**src/rtl/spi_pwm_config.sv**
```systemverilog
// SPI-slave register-write controller for the PWM peripheral.
// Receives 16-bit write frames (R/W, 7-bit address, 8-bit data, MSB first)
// on asynchronous SCLK/COPI/nCS pins, synchronises them into clk and
// commits the data byte into one of five 8-bit configuration registers.
module spi_pwm_config #(
    parameter int         SYNC_STAGES = 2,
    parameter logic [6:0] MAX_ADDR    = 7'h04
) (
    input  logic       clk,
    input  logic       rst_n,
    input  logic       sclk,
    input  logic       copi,
    input  logic       ncs,
    output logic [7:0] en_reg_out_7_0,
    output logic [7:0] en_reg_out_15_8,
    output logic [7:0] en_reg_pwm_7_0,
    output logic [7:0] en_reg_pwm_15_8,
    output logic [7:0] pwm_duty_cycle,
    output logic       wr_strobe,
    output logic       frame_err
);

    localparam int NUM_REGS = 5;
    localparam int FW       = $clog2(SYNC_STAGES + 1);

    typedef enum logic [1:0] {
        ST_IDLE,
        ST_READY,
        ST_SHIFT,
        ST_COMMIT
    } state_t;

    logic [SYNC_STAGES-1:0] r_sclk_sync;
    logic [SYNC_STAGES-1:0] r_copi_sync;
    logic [SYNC_STAGES-1:0] r_ncs_sync;
    logic                   r_sclk_hist;
    logic                   r_ncs_hist;
    logic [FW-1:0]          r_flush;

    state_t     r_state;
    state_t     w_state_next;
    logic [15:0] r_shift;
    logic [4:0]  r_count;
    logic [7:0]  r_cfg [0:NUM_REGS-1];
    logic        r_wr_strobe;
    logic        r_frame_err;

    logic w_sclk;
    logic w_copi;
    logic w_ncs;
    logic w_sclk_rise;
    logic w_ncs_rise;
    logic w_ncs_fall;
    logic w_flushed;
    logic w_clear;
    logic w_shift_en;
    logic w_commit;
    logic w_frame_ok;
    logic [6:0] w_addr;
    logic w_wr_en;

    assign w_sclk      = r_sclk_sync[SYNC_STAGES-1];
    assign w_copi      = r_copi_sync[SYNC_STAGES-1];
    assign w_ncs       = r_ncs_sync[SYNC_STAGES-1];
    assign w_sclk_rise = w_sclk & ~r_sclk_hist;
    assign w_ncs_rise  = w_ncs & ~r_ncs_hist;
    assign w_ncs_fall  = ~w_ncs & r_ncs_hist;
    assign w_flushed   = (r_flush == FW'(SYNC_STAGES));

    // Input synchronisers plus one history flop each for edge detection.
    always_ff @(posedge clk or negedge rst_n) begin
        if (!rst_n) begin
            r_sclk_sync <= '0;
            r_copi_sync <= '0;
            r_ncs_sync  <= '1;
            r_sclk_hist <= 1'b0;
            r_ncs_hist  <= 1'b1;
        end else begin
            r_sclk_sync <= {r_sclk_sync[SYNC_STAGES-2:0], sclk};
            r_copi_sync <= {r_copi_sync[SYNC_STAGES-2:0], copi};
            r_ncs_sync  <= {r_ncs_sync[SYNC_STAGES-2:0], ncs};
            r_sclk_hist <= w_sclk;
            r_ncs_hist  <= w_ncs;
        end
    end

    // The ncs chain is preloaded high by reset, so its output only reflects
    // the real pin once SYNC_STAGES post-reset samples have flushed through.
    always_ff @(posedge clk or negedge rst_n) begin
        if (!rst_n) begin
            r_flush <= '0;
        end else if (!w_flushed) begin
            r_flush <= r_flush + FW'(1);
        end
    end

    // FSM state register.
    always_ff @(posedge clk or negedge rst_n) begin
        if (!rst_n) begin
            r_state <= ST_IDLE;
        end else begin
            r_state <= w_state_next;
        end
    end

    // FSM next-state and datapath controls; ncs rise wins over a same-cycle sclk edge.
    always_comb begin
        w_state_next = r_state;
        w_clear      = 1'b0;
        w_shift_en   = 1'b0;
        w_commit     = 1'b0;
        case (r_state)
            ST_IDLE: begin
                if (w_flushed && w_ncs) begin
                    w_state_next = ST_READY;
                end
            end
            ST_READY: begin
                if (w_ncs_fall) begin
                    w_clear      = 1'b1;
                    w_state_next = ST_SHIFT;
                end
            end
            ST_SHIFT: begin
                if (w_ncs_rise) begin
                    w_state_next = ST_COMMIT;
                end else if (w_sclk_rise) begin
                    w_shift_en = 1'b1;
                end
            end
            ST_COMMIT: begin
                w_commit     = 1'b1;
                w_state_next = ST_READY;
            end
            default: begin
                w_state_next = ST_IDLE;
            end
        endcase
    end

    // Shift register and saturating bit counter (17 marks "too long").
    always_ff @(posedge clk or negedge rst_n) begin
        if (!rst_n) begin
            r_shift <= '0;
            r_count <= '0;
        end else if (w_clear) begin
            r_shift <= '0;
            r_count <= '0;
        end else if (w_shift_en) begin
            r_shift <= {r_shift[14:0], w_copi};
            if (r_count != 5'd17) begin
                r_count <= r_count + 5'd1;
            end
        end
    end

    assign w_frame_ok = (r_count == 5'd16);
    assign w_addr     = r_shift[14:8];
    assign w_wr_en    = w_commit & w_frame_ok & r_shift[15] & (w_addr <= MAX_ADDR);

    // Configuration register file, written only by a complete, in-range write frame.
    always_ff @(posedge clk or negedge rst_n) begin
        if (!rst_n) begin
            for (int i = 0; i < NUM_REGS; i++) begin
                r_cfg[i] <= 8'h00;
            end
        end else if (w_wr_en) begin
            for (int i = 0; i < NUM_REGS; i++) begin
                if (w_addr == 7'(i)) begin
                    r_cfg[i] <= r_shift[7:0];
                end
            end
        end
    end

    // One-cycle status pulses, produced from the single COMMIT cycle.
    always_ff @(posedge clk or negedge rst_n) begin
        if (!rst_n) begin
            r_wr_strobe <= 1'b0;
            r_frame_err <= 1'b0;
        end else begin
            r_wr_strobe <= w_wr_en;
            r_frame_err <= w_commit & ~w_frame_ok;
        end
    end

    assign en_reg_out_7_0  = r_cfg[0];
    assign en_reg_out_15_8 = r_cfg[1];
    assign en_reg_pwm_7_0  = r_cfg[2];
    assign en_reg_pwm_15_8 = r_cfg[3];
    assign pwm_duty_cycle  = r_cfg[4];
    assign wr_strobe       = r_wr_strobe;
    assign frame_err       = r_frame_err;

endmodule

```
**config.mk**
```make
export PLATFORM = ihp-sg13g2
export DESIGN_NAME = spi_pwm_config
export DESIGN_NICKNAME = d
export VERILOG_FILES = /design/src/rtl/spi_pwm_config.sv
export SDC_FILE = /design/constraint.sdc
export NUM_CORES = 1
export LEC_CHECK = 0
export BUFFER_PORTS_ARGS = -buffer_cell sg13g2_buf_2
export CORE_UTILIZATION = 53
export CTS_CLUSTER_DIAMETER = 30
export DETAILED_ROUTE_END_ITERATION = 12
export PLACE_DENSITY = 0.78
export SYNTH_ARGS = -nofsm -noshare
export SYNTH_HDL_FRONTEND = slang
export SYNTH_SLANG_ARGS = --single-unit
```
**constraint.sdc**
```tcl
create_clock -name clk -period 2.7 [get_ports clk]
set_input_delay 0.135 -clock clk [delete_from_list [all_inputs] [get_ports clk]]
set_output_delay 0.135 -clock clk [all_outputs]
set_load 0.005 [all_outputs]
```
Word-level counts from Yosys, hierarchy flattened. Index checks and enable logic that the tools add are counted.

Output and inout bits: 42. Register bits: 75. Word-level logic and storage cells: 70.

$add $sub $neg: 2. Reduce and logical (&&, ||, !) cells: 12. Bitwise gates (word level): 11. Equal/unequal tests: 13. Magnitude comparators: 1. Multiplexer cells: 15.

Operator list (count): $mux 16 (2); $mux 5 (3); $eq 7x2->1 const B (2); $reduce_and 2->1 (6); $pmux 2 s4 (1); $and 1x1->1 (7); $eq 7x1->1 const B (1); $eq 7x3->1 const B (1); $le 7x3->1 const B (1); $logic_not 7->1 (1); $eq 2x2->1 const B (3); $mux 1 (6); $mux 2 (3); $ne 2x2->1 const B (3); $add 5x1->5 const B (1); $eq 5x5->1 const B (1); $ne 5x5->1 const B (1); $not 1->1 (4); $reduce_bool 2->1 (2); $reduce_and 3->1 (1); $add 2x1->2 const B (1); $eq 2x1->1 const B (1); $logic_not 2->1 (1); $logic_and 1x1->1 (1).

Logic depth before layout (Yosys ltp). Gate-level depths: netlist of run 1.

Depth in word-level cells: 7. Depth in mapped cells: 6.

Worst setup path after synthesis of run 1. Ideal clock, no wire load.

Path kind: flip-flop to flip-flop. Start: register r_count[1]. End: register r_cfg (netlist bit en_reg_out_7_0[0]). Arrival time: 944 ps. Buffers on the path: 1. Period minus slack after synthesis: 1061 ps. Library setup time: 118 ps. Path slack: 1639 ps. Stages on the path, launching flop included: 6. Cell sequence: dfrbpq_1 > or2_2 > nor4_2 > nand4_1 > buf_4 > mux2_1.

Longest elaborated chain between the ends: 5.

Ends and longest elaborated chain: from (decl) (line 43) `logic [4:0] r_count;`; from (signal assigned) (line 152) `r_count <= r_count + 5'd1;`; $eq 5x5->1 (line 157) `assign w_frame_ok = (r_count == 5'd16);`; $and 1x1->1 (3 in series) (line 159) `assign w_wr_en = w_commit & w_frame_ok & r_shift[15] & (w_addr <= MAX_ADDR);`; $reduce_and 2->1 (no line); to (signal, indexed assignment) (line 170) `r_cfg[i] <= r_shift[7:0];`; to (decl) (line 44) `logic [7:0] r_cfg [0:NUM_REGS-1];`.

Every way passes these cells. A chain may end at the register's enable or synchronous reset.

Worst setup path in the final report of run 1.
Start: register r_count[1]. End: register r_cfg (netlist bit en_reg_out_15_8[4]).

Same word-level chain as after synthesis.

==> results of run 1 <==
## final cells by class
type                            count  area (sq um)
Inverter                           20         108.9
Clock inverter                      5         27.22
Fill cell                         460          3533
Timing Repair Buffer               69         611.5
Sequential cell                    75          3674
Multi-Input combinational cell    131          1608
Clock buffer                       17         391.9
## sequential cells by signal, indices dropped and copies added, names as in the netlist
register         count
wr_strobe            1
en_reg_out_7_0       8
r_sclk_sync          2
en_reg_pwm_15_8      8
r_sclk_hist          1
en_reg_pwm_7_0       8
r_copi_sync          2
r_count              5
r_flush              2
r_ncs_hist           1
en_reg_out_15_8      8
r_ncs_sync           2
r_shift             16
pwm_duty_cycle       8
frame_err            1
r_state              2
## cell usage in the layout, fill, tap and decap left out, types with 3 or more instances in the layout
| cell | synthesis | final |
|---|---|---|
| nor4_1 | 3 | 3 |
| buf_8 | 0 | 16 |
| nor3_1 | 5 | 5 |
| mux2_1 | 40 | 40 |
| nand4_1 | 5 | 5 |
| a21oi_1 | 3 | 3 |
| nor2b_1 | 3 | 3 |
| inv_1 | 20 | 25 |
| nor2_1 | 12 | 12 |
| buf_1 | 6 | 20 |
| dfrbpq_1 | 75 | 75 |
| buf_2 | 0 | 46 |
| nand2b_1 | 4 | 4 |
| nand3_1 | 20 | 20 |
| dlygate4sd3_1 | 0 | 3 |
| o21ai_1 | 19 | 19 |
## layer usage
metal	part of all wire (%)	wire, um
Metal2	54	4754
Metal3	44	3891
Metal4	1.2	109
Metal5	0.24	21
## logic make-up after synthesis
kind of cell           after synthesis  synth area share, %
buffers and inverters               31                4.086
multiplexers                        40                13.18
XOR/XNOR                             3               0.7908
flip-flops                          75                66.72
AND/OR/NAND/NOR                     66                11.60
AO/OA/AOI/OAI                       22                3.624
## worst reg2reg max path, delay by kind of cell, from the launching register on
family	cells	stage delay [ns]
AND/OR/NAND/NOR	3	1.11
multiplexers	1	0.27
flip-flops	1	0.22
## power by group
group	switching [W]	internal [W]
clock	0.000278	0.000451
sequential	0.0000112	0.00151
combinational	0.0000321	0.0000172
## how the worst max path moves through the flow
stage / startpoint / endpoint / slack (ns)
finish: r_count[1] / en_reg_out_15_8[4] / 0.98
global route: r_count[1] / en_reg_out_15_8[4] / 0.81
CTS: r_count[1] / en_reg_out_15_8[4] / 0.96
detailed placement: r_count[1] / en_reg_out_15_8[1] / 0.98
global placement: r_count[1] / en_reg_out_15_8[2] / 1.02
floorplan: r_count[1] / en_reg_out_7_0[0] / 1.64
## through the flow
step	total power [W]	area [sq um]
after CTS	0.002318	6421
final	0.002305	6421
after global placement	0.001585	5953
after global routing	0.002378	6421
after floorplan	0.001559	5507
after detailed placement	0.001588	5953
==> impl_metrics.csv, run 1 <==
group,metric,value,unit
outcome,status,"finished, violations left",
outcome,violations,"max-fanout violations",
route,num_vias,1933,
worst_setup_path,critPathMaxStageDelay,0.69,ns
route,drt.antenna.violating_nets,0,
worst_setup_path,worstPathRequired,2.91,ns
cts,cts_buffer_depth,2,
worst_setup_path,critPathBufInv,0,
floorplan,tapCellCount,0,
sta,worst_pin_slew,0.7514,ns
worst_setup_path,r2r_slack,0.98,ns
floorplan,rows,26,
synth,synthTopCellsByArea,"dfrbpq_1 (67%), mux2_1 (13%), nand3_1 (3.3%), o21ai_1 (3.1%), inv_1 (2.0%)",
cts,cts_resized,0,
worst_setup_path,cp.arrival,1.93,ns
sta,slew_headroom,70.03,%
sta,rsz0062_at_grt,"false",
global_route,grtUsagemetal4,0,%
synth,ys_types,28,
layout,drive_gt1_share,21.77,%
worst_setup_path,worst_r2r_path_depth,4,
power_and_ir_drop,p_leak,265.0,nW
layout,final_core_util,64.51,%
cts,cts_hold_buf,3,
worst_setup_path,critPathKind,"flip-flop to flip-flop",
worst_setup_path,worst_r2r_startpoint,"r_count[1]",
placement,dp.cells,292,
placement,globalplace.congestion,0.4797,
global_route,use_metal3,11.24,%
route,first_pass_iters,4,
global_route,globalRoute.busiestLayer,"Metal2",
cts,worstSkewPairLatency,0.33,ns
power_and_ir_drop,vdd_ir_drop_max,2.977,mV
job,maxCapViolCount,0,
synth,synth_top_area_share,66.72,%
sta,finClkSkew,0.005080,ns
placement,portBuffers,46,
worst_setup_path,end_kind,"flip-flop",
power_and_ir_drop,power_density,358.9,mW/mm^2
synth,synth_seq_area_share,66.72,%
worst_setup_path,r2r_end,"en_reg_out_15_8[4]",
synth,yosysMostFrequentCell,"dfrbpq_1",
global_route,grtUsagemetal2,17.36,%
sta,finalSetupViolCount,0,
global_route,grt_max_degree,17,
route,drt_iter0_drc,99,
cts,clk_pin_slew,0.03,ns
layout,area_delta_synth_final,16.61,%
layout,antenna_cells,0,
route,viasPerCell,6.098,
sta,hold-worst-slack,0.04794,ns
global_route,antenna_found_initial,0,
route,drc,0,
worst_setup_path,path_max_fanout,8,
worst_setup_path,cp.depth,4,
synth,syn_avg_cell_area,23.24,sq um
cts,postCtsSetupRepairBufs,0,
floorplan,die-area,0.01875,sq mm
route,wl_per_cell,27.68,um
sta,finalMaxSlewViolations,0,
floorplan,core_area,0.009954,sq mm
sta,max_freq,582.1,MHz
sta,post-route-worst-setup-slack,0.9822,ns
cts,numCtsBuffers,17,
synth,syn_inst,237,
sta,setup_tns,0,ns
synth,synth_top_area_cell,"dfrbpq_1",
worst_setup_path,worstPathCellList,"or2_2, nor4_2, nand4_1, mux2_1",
cts,htree_levels,4,
global_route,grt_pass1_vias,2122,
cts,cts_tree,"done",
floorplan,die_h,136.9,um
layout,layout.nets,319,
global_route,grtUsageTotal,6.966,%
synth,synth_warnings,1,
layout,final_cells,317,
floorplan,initial_core_util,55.32,%
synth,syn_nets,242,
floorplan,top_level_ports,47,
synth,ys_ff_latch,75,
sta,drv_fanout,1,
cts,clock-sinks,75,
synth,syn_area,0.005507,sq mm
sta,period_share,63.62,%
worst_setup_path,slowest_stage,"nand4_1",
sta,hold_viol,0,
global_route,grt_overflow,0,
worst_setup_path,cpLargestDelayFamily,"simple AND/OR/NAND/NOR gates",
synth,synth_common_cells,"dfrbpq_1 (75), mux2_1 (40), inv_1 (20), nand3_1 (20), o21ai_1 (19)",
placement,dpl_worst_slack,0.9760,ns
hold_path,hold_class,"input pin to async pin",
placement,hpwl,6467,um
route,wirelength,8776,um
worst_setup_path,critPathLaunchType,"flip-flop",
global_route,grt_pass1_wl,14340,um
synth,synth_flop_cell,"dfrbpq_1",
floorplan,fp.dieW,136.9,um
cts,cts-root-buf,"buf_4",
sta,min_period,1.718,ns
Power figures use the tool's default switching activity.
==> run 2: changes to the inputs <==
==> constraint.sdc (replaced) <==
create_clock -name clk -period 1.6 [get_ports clk]
set_input_delay 0.08 -clock clk [delete_from_list [all_inputs] [get_ports clk]]
set_output_delay 0.08 -clock clk [all_outputs]
set_load 0.005 [all_outputs]
==> run 2 against run 1 <==
The flow still finishes with violations (max-fanout violations). Critical path depth is 1 higher. Fmax is 28% higher. Highest routed layer is now Metal4. Final cell count is 3.5% higher. Worst setup slack worse by 0.72 ns. Largest cell class unchanged. Register-to-register slack worse by 0.72 ns. Critical endpoint is now pwm_duty_cycle[7]. Non-clock buffer count is 11 higher. Sequential share of layout area is 0.78 points lower. Sequential cell count stayed put.
==> impl_metrics.csv, run 2 (synthesis results as in run 1) <==
group,metric,value,unit
outcome,violations,"max-fanout violations",
layout,area_delta_synth_final,18.22,%
worst_setup_path,critPathKind,"flip-flop to flip-flop",
sta,drv_fanout,1,
placement,portBuffers,46,
global_route,grt_overflow,0,
floorplan,core_area,0.009954,sq mm
worst_setup_path,path_max_fanout,6,
floorplan,tapCellCount,0,
layout,largest_reg_flops,16,
sta,finalMaxSlewViolations,0,
floorplan,initial_core_util,55.32,%
route,first_pass_iters,4,
route,drt_iter0_drc,106,
outcome,status,"finished, violations left",
floorplan,fp.dieW,136.9,um
route,drc,0,
layout,mostFrequentLayoutCell,"dfrbpq_1",
sta,setup_tns,0,ns
sta,rsz0062_at_grt,"false",
route,viasPerCell,6.046,
sta,min_period,1.342,ns
cts,cts_resized,0,
global_route,grt_pass1_wl,14160,um
route,wl_per_cell,27.06,um
floorplan,die-area,0.01875,sq mm
cts,cts_buffer_depth,2,
cts,clk_pin_slew,0.03,ns
placement,globalplace.congestion,0.4767,
sta,max_freq,745.0,MHz
worst_setup_path,r2r_end,"pwm_duty_cycle[7]",
power_and_ir_drop,power_density,599.7,mW/mm^2
placement,hpwl,6424,um
layout,regMostFlops,"r_shift",
worst_setup_path,worst_r2r_startpoint,"r_count[1]",
route,drt.antenna.violating_nets,0,
cts,postCtsSetupRepairBufs,0,
cts,htree_levels,4,
job,maxCapViolCount,0,
layout,final_cells,328,
worst_setup_path,end_kind,"flip-flop",
cts,cts-root-buf,"buf_4",
worst_setup_path,worst_r2r_path_depth,5,
global_route,grt_max_degree,17,
global_route,grt_pass1_vias,2124,
layout,mostFrequentLayoutCells,"dfrbpq_1 (75), buf_2 (46), mux2_1 (40), buf_1 (30), inv_1 (25)",
placement,dp.cells,302,
cts,worstSkewPairLatency,0.33,ns
hold_path,min_path_cells,0,
sta,worst_pin_slew,0.2912,ns
sta,hold_viol,0,
sta,finClkSkew,0.006869,ns
power_and_ir_drop,vdd_ir_drop_max,4.215,mV
floorplan,top_level_ports,47,
cts,numCtsBuffers,17,
hold_path,hold_end,"r_sclk_sync[1]",
cts,cts_hold_buf,4,
global_route,grtUsageTotal,6.818,%
layout,final_core_util,65.40,%
route,wirelength,8877,um
layout,drive_gt1_share,21.04,%
floorplan,rows,26,
sta,period_share,83.89,%
worst_setup_path,r2r_slack,0.26,ns
global_route,antenna_found_initial,0,
layout,antenna_cells,0,
power_and_ir_drop,p_leak,259.4,nW
route,num_vias,1983,
cts,clock-sinks,75,
worst_setup_path,cp.arrival,1.55,ns
hold_path,hold_class,"flip-flop to flip-flop",
cts,cts_tree,"done",
sta,finalSetupViolCount,0,
worst_setup_path,critPathLaunchType,"flip-flop",
worst_setup_path,worstPathRequired,1.81,ns
layout,layout.nets,330,
sta,slew_headroom,88.39,%
floorplan,die_h,136.9,um
hold_path,min_from,"r_sclk_sync[0]",
==> run 2: cell types whose count changed in the layout (fill, tap and decap cells not counted), sizes merged <==
cell         before  now
dlygate4sd3       3    4
buf              83   93
==> run 2: area by class of cell <==
class | instances | area (sq um)
clock inverter | 5 | 27.22
sequential | 75 | 3674
fill | 466 | 3444
inverter | 20 | 108.9
clock buffer | 17 | 391.9
timing repair buffer | 80 | 700.4
multi-input combinational | 131 | 1608
==> run 2: how the worst max path moves through the flow <==
stage | start | end | slack, ns | depth (start not counted)
floorplan | r_count[1] | en_reg_out_7_0[0] | 0.54 | 5
global placement | r_count[1] | pwm_duty_cycle[2] | 0.29 | 5
detailed placement | r_count[1] | pwm_duty_cycle[7] | 0.30 | 5
CTS | r_count[1] | en_reg_out_7_0[2] | 0.27 | 5
global route | r_count[1] | pwm_duty_cycle[5] | 0.18 | 5
finish | r_count[1] | pwm_duty_cycle[7] | 0.26 | 5
==> run 2: through the flow <==
step                      hold slack [ns]  power, W  setup slack (ns)  area (sq um)
final                              0.1930  0.003904            0.2577          6510
after floorplan                    0.1122  0.002632            0.5385          5507
after CTS                          0.1934  0.003927            0.2694          6510
after global placement             0.1720  0.002678            0.2867          6026
after global routing               0.1810  0.004019            0.1817          6510
after detailed placement           0.1719  0.002682            0.3014          6026
==> run 2: routing by layer <==
layer	GRT usage [%]	wire length, um	part of all wire (%)
Metal2	17.56	4872	55
Metal3	10.43	3849	43
Metal4	0.1959	155	1.7
Metal5	0	0	0
==> run 2: critical path, cell delays in order (launching register included) <==
cell,delay (ns)
dfrbpq_1,0.21
or2_2,0.17
nor4_2,0.25
nand3_1,0.18
buf_1,0.23
mux2_1,0.18
==> run 2: report_power, final <==
group | switching [W] | internal, W
registers | 0.0000194 | 0.00256
clock network | 0.000479 | 0.000762
logic | 0.0000555 | 0.0000325
==> run 3: changes to the inputs <==
==> constraint.sdc (replaced) <==
create_clock -name clk -period 1.31 [get_ports clk]
set_input_delay 0.0655 -clock clk [delete_from_list [all_inputs] [get_ports clk]]
set_output_delay 0.0655 -clock clk [all_outputs]
set_load 0.005 [all_outputs]
==> run 3 against run 2 <==
The run still ends with max-fanout violations unresolved. Worst setup slack lost 0.15 ns. Critical path depth grew 1. Via count grew 2.0%. Sequential share of layout area shrank 0.11 points. Fmax grew 12%. Non-clock buffer count shrank 1. Routed wire length shrank 2.1%. Sequential power grew 22%. Critical path type unchanged. Largest cell class unchanged.
==> impl_metrics.csv, run 3 (synthesis results as in run 1) <==
group,metric,value,unit
sta,setup_tns,0,ns
outcome,violations,"max-fanout violations",
outcome,status,"finished, violations left",
layout,antenna_cells,0,
sta,drv_fanout,1,
placement,dpl_worst_slack,0.001096,ns
route,num_vias,2023,
floorplan,core_area,0.009954,sq mm
placement,globalplace.congestion,0.4868,
sta,post-route-worst-setup-slack,0.1069,ns
cts,worstSkewPairLatency,0.33,ns
floorplan,tapCellCount,0,
power_and_ir_drop,p_leak,257.9,nW
route,drt_iter0_drc,109,
layout,area_delta_synth_final,18.45,%
layout,largest_reg_flops,16,
sta,worst_pin_slew,0.2967,ns
global_route,grt_max_degree,17,
cts,cts-root-buf,"buf_4",
hold_path,hold_class,"flip-flop to flip-flop",
worst_setup_path,worstPathRequired,1.53,ns
route,wl_metal3,3887,um
cts,clk_pin_slew,0.03,ns
sta,rsz0062_at_grt,"false",
sta,finalMaxSlewViolations,0,
worst_setup_path,path_max_fanout,8,
cts,clock-sinks,75,
floorplan,rows,26,
layout,drive_gt1_share,23.55,%
sta,finClkSkew,0.003400,ns
cts,numCtsBuffers,17,
sta,max_freq,831.2,MHz
route,first_pass_iters,4,
layout,regMostFlops,"r_shift",
placement,hpwl,6417,um
floorplan,die_h,136.9,um
floorplan,fp.dieW,136.9,um
route,drc,0,
sta,period_share,91.84,%
route,viasPerCell,6.187,
global_route,antenna_found_initial,0,
layout,mostFrequentLayoutCells,"dfrbpq_1 (75), buf_2 (53), mux2_1 (40), inv_1 (25), buf_1 (21)",
power_and_ir_drop,vdd_ir_drop_max,5.043,mV
global_route,grt_pass1_wl,14130,um
global_route,grtUsageTotal,6.824,%
worst_setup_path,critPathKind,"flip-flop to flip-flop",
global_route,grt_pass1_vias,2157,
route,route.metal4.wl,213,um
floorplan,initial_core_util,55.32,%
global_route,grt_overflow,0,
floorplan,top_level_ports,47,
floorplan,die-area,0.01875,sq mm
worst_setup_path,critPathLaunchType,"flip-flop",
route,wirelength_metal2,4577,um
layout,mostFrequentLayoutCell,"dfrbpq_1",
route,drt.antenna.violating_nets,0,
sta,finalSetupViolCount,0,
power_and_ir_drop,power_density,729.2,mW/mm^2
worst_setup_path,end_kind,"flip-flop",
sta,hold_viol,0,
cts,htree_levels,4,
layout,layout.nets,329,
worst_setup_path,cp.arrival,1.42,ns
route,wirelength,8690,um
sta,slew_headroom,88.17,%
job,maxCapViolCount,0,
cts,cts_tree,"done",
route,wl_per_cell,26.57,um
sta,min_period,1.203,ns
placement,portBuffers,46,
cts,cts_buffer_depth,2,
-- run 3: cell count changes in the layout (fill, tap and decap cells not counted), sizes merged --
cell	previous run	this run
buf	93	92
-- run 3: critical path: stages (launching register included) --
cell and delay (ns):
dfrbpq_1 0.20, or2_2 0.16, nor4_2 0.13, buf_2 0.13, nand4_1 0.11, buf_2 0.19, mux2_1 0.16
-- run 3: report_power, final --
part	internal [W]	switching (W)
Clock	0.000931	0.000575
Combinational	0.0000386	0.0000677
Sequential	0.00312	0.0000226
Total	0.00409	0.000665
-- run 3: cell type report --
cell class	count	area, sq um
Multi-Input combinational cell	131	1608
Fill cell	464	3431
Timing Repair Buffer	79	713.1
Inverter	20	108.9
Clock buffer	17	391.9
Sequential cell	75	3674
Clock inverter	5	27.22
-- run 3: timing repair --
| item | 4_1_cts | 5_1_grt |
|---|---|---|
| hold buffers | 4 | 0 |
| setup endpoints to repair | 2 | 38 |
| pin swaps | 0 | 1 |
| setup buffers | 0 | 1 |
| hold endpoints to repair | 5 | 0 |
| gates resized for setup | 1 | 1 |
-- run 3: routing by layer --
layer	part of all wire [%]	GRT usage (%)
Metal2	53	17.02
Metal3	45	10.87
Metal5	0.14	0
Metal4	2.5	0.1714
-- run 3: path summary, 6_finish.rpt --
path | start | endpoint | slack, ns | depth (start not counted)
worst max register to register | r_count[2] | en_reg_pwm_15_8[3] | 0.11 | 6
min in group asynchronous | rst_n | r_sclk_sync[0] | 0.32 | 2
worst max-delay path | r_count[2] | en_reg_pwm_15_8[3] | 0.11 | 6
worst min register to register | r_sclk_sync[0] | r_sclk_sync[1] | 0.19 | 0
max in group asynchronous | rst_n | pwm_duty_cycle[4] | 0.48 | 4
worst min-delay path | r_sclk_sync[0] | r_sclk_sync[1] | 0.19 | 0
-- run 3: per-stage QoR --
step           std cells  total power [W]  hold WS [ns]  utilization, %  area (sq um)
3_5_place_dp         300         0.003273        0.1567           60.50          6022
4_1_cts              326         0.004787        0.1773           65.38          6508
3_3_place_gp         300         0.003269        0.1565           60.50          6022
5_1_grt              327         0.004904        0.1667           65.53          6523
6_report             327         0.004757        0.1937           65.53          6523
2_1_floorplan        237         0.003214       0.09773               -          5507
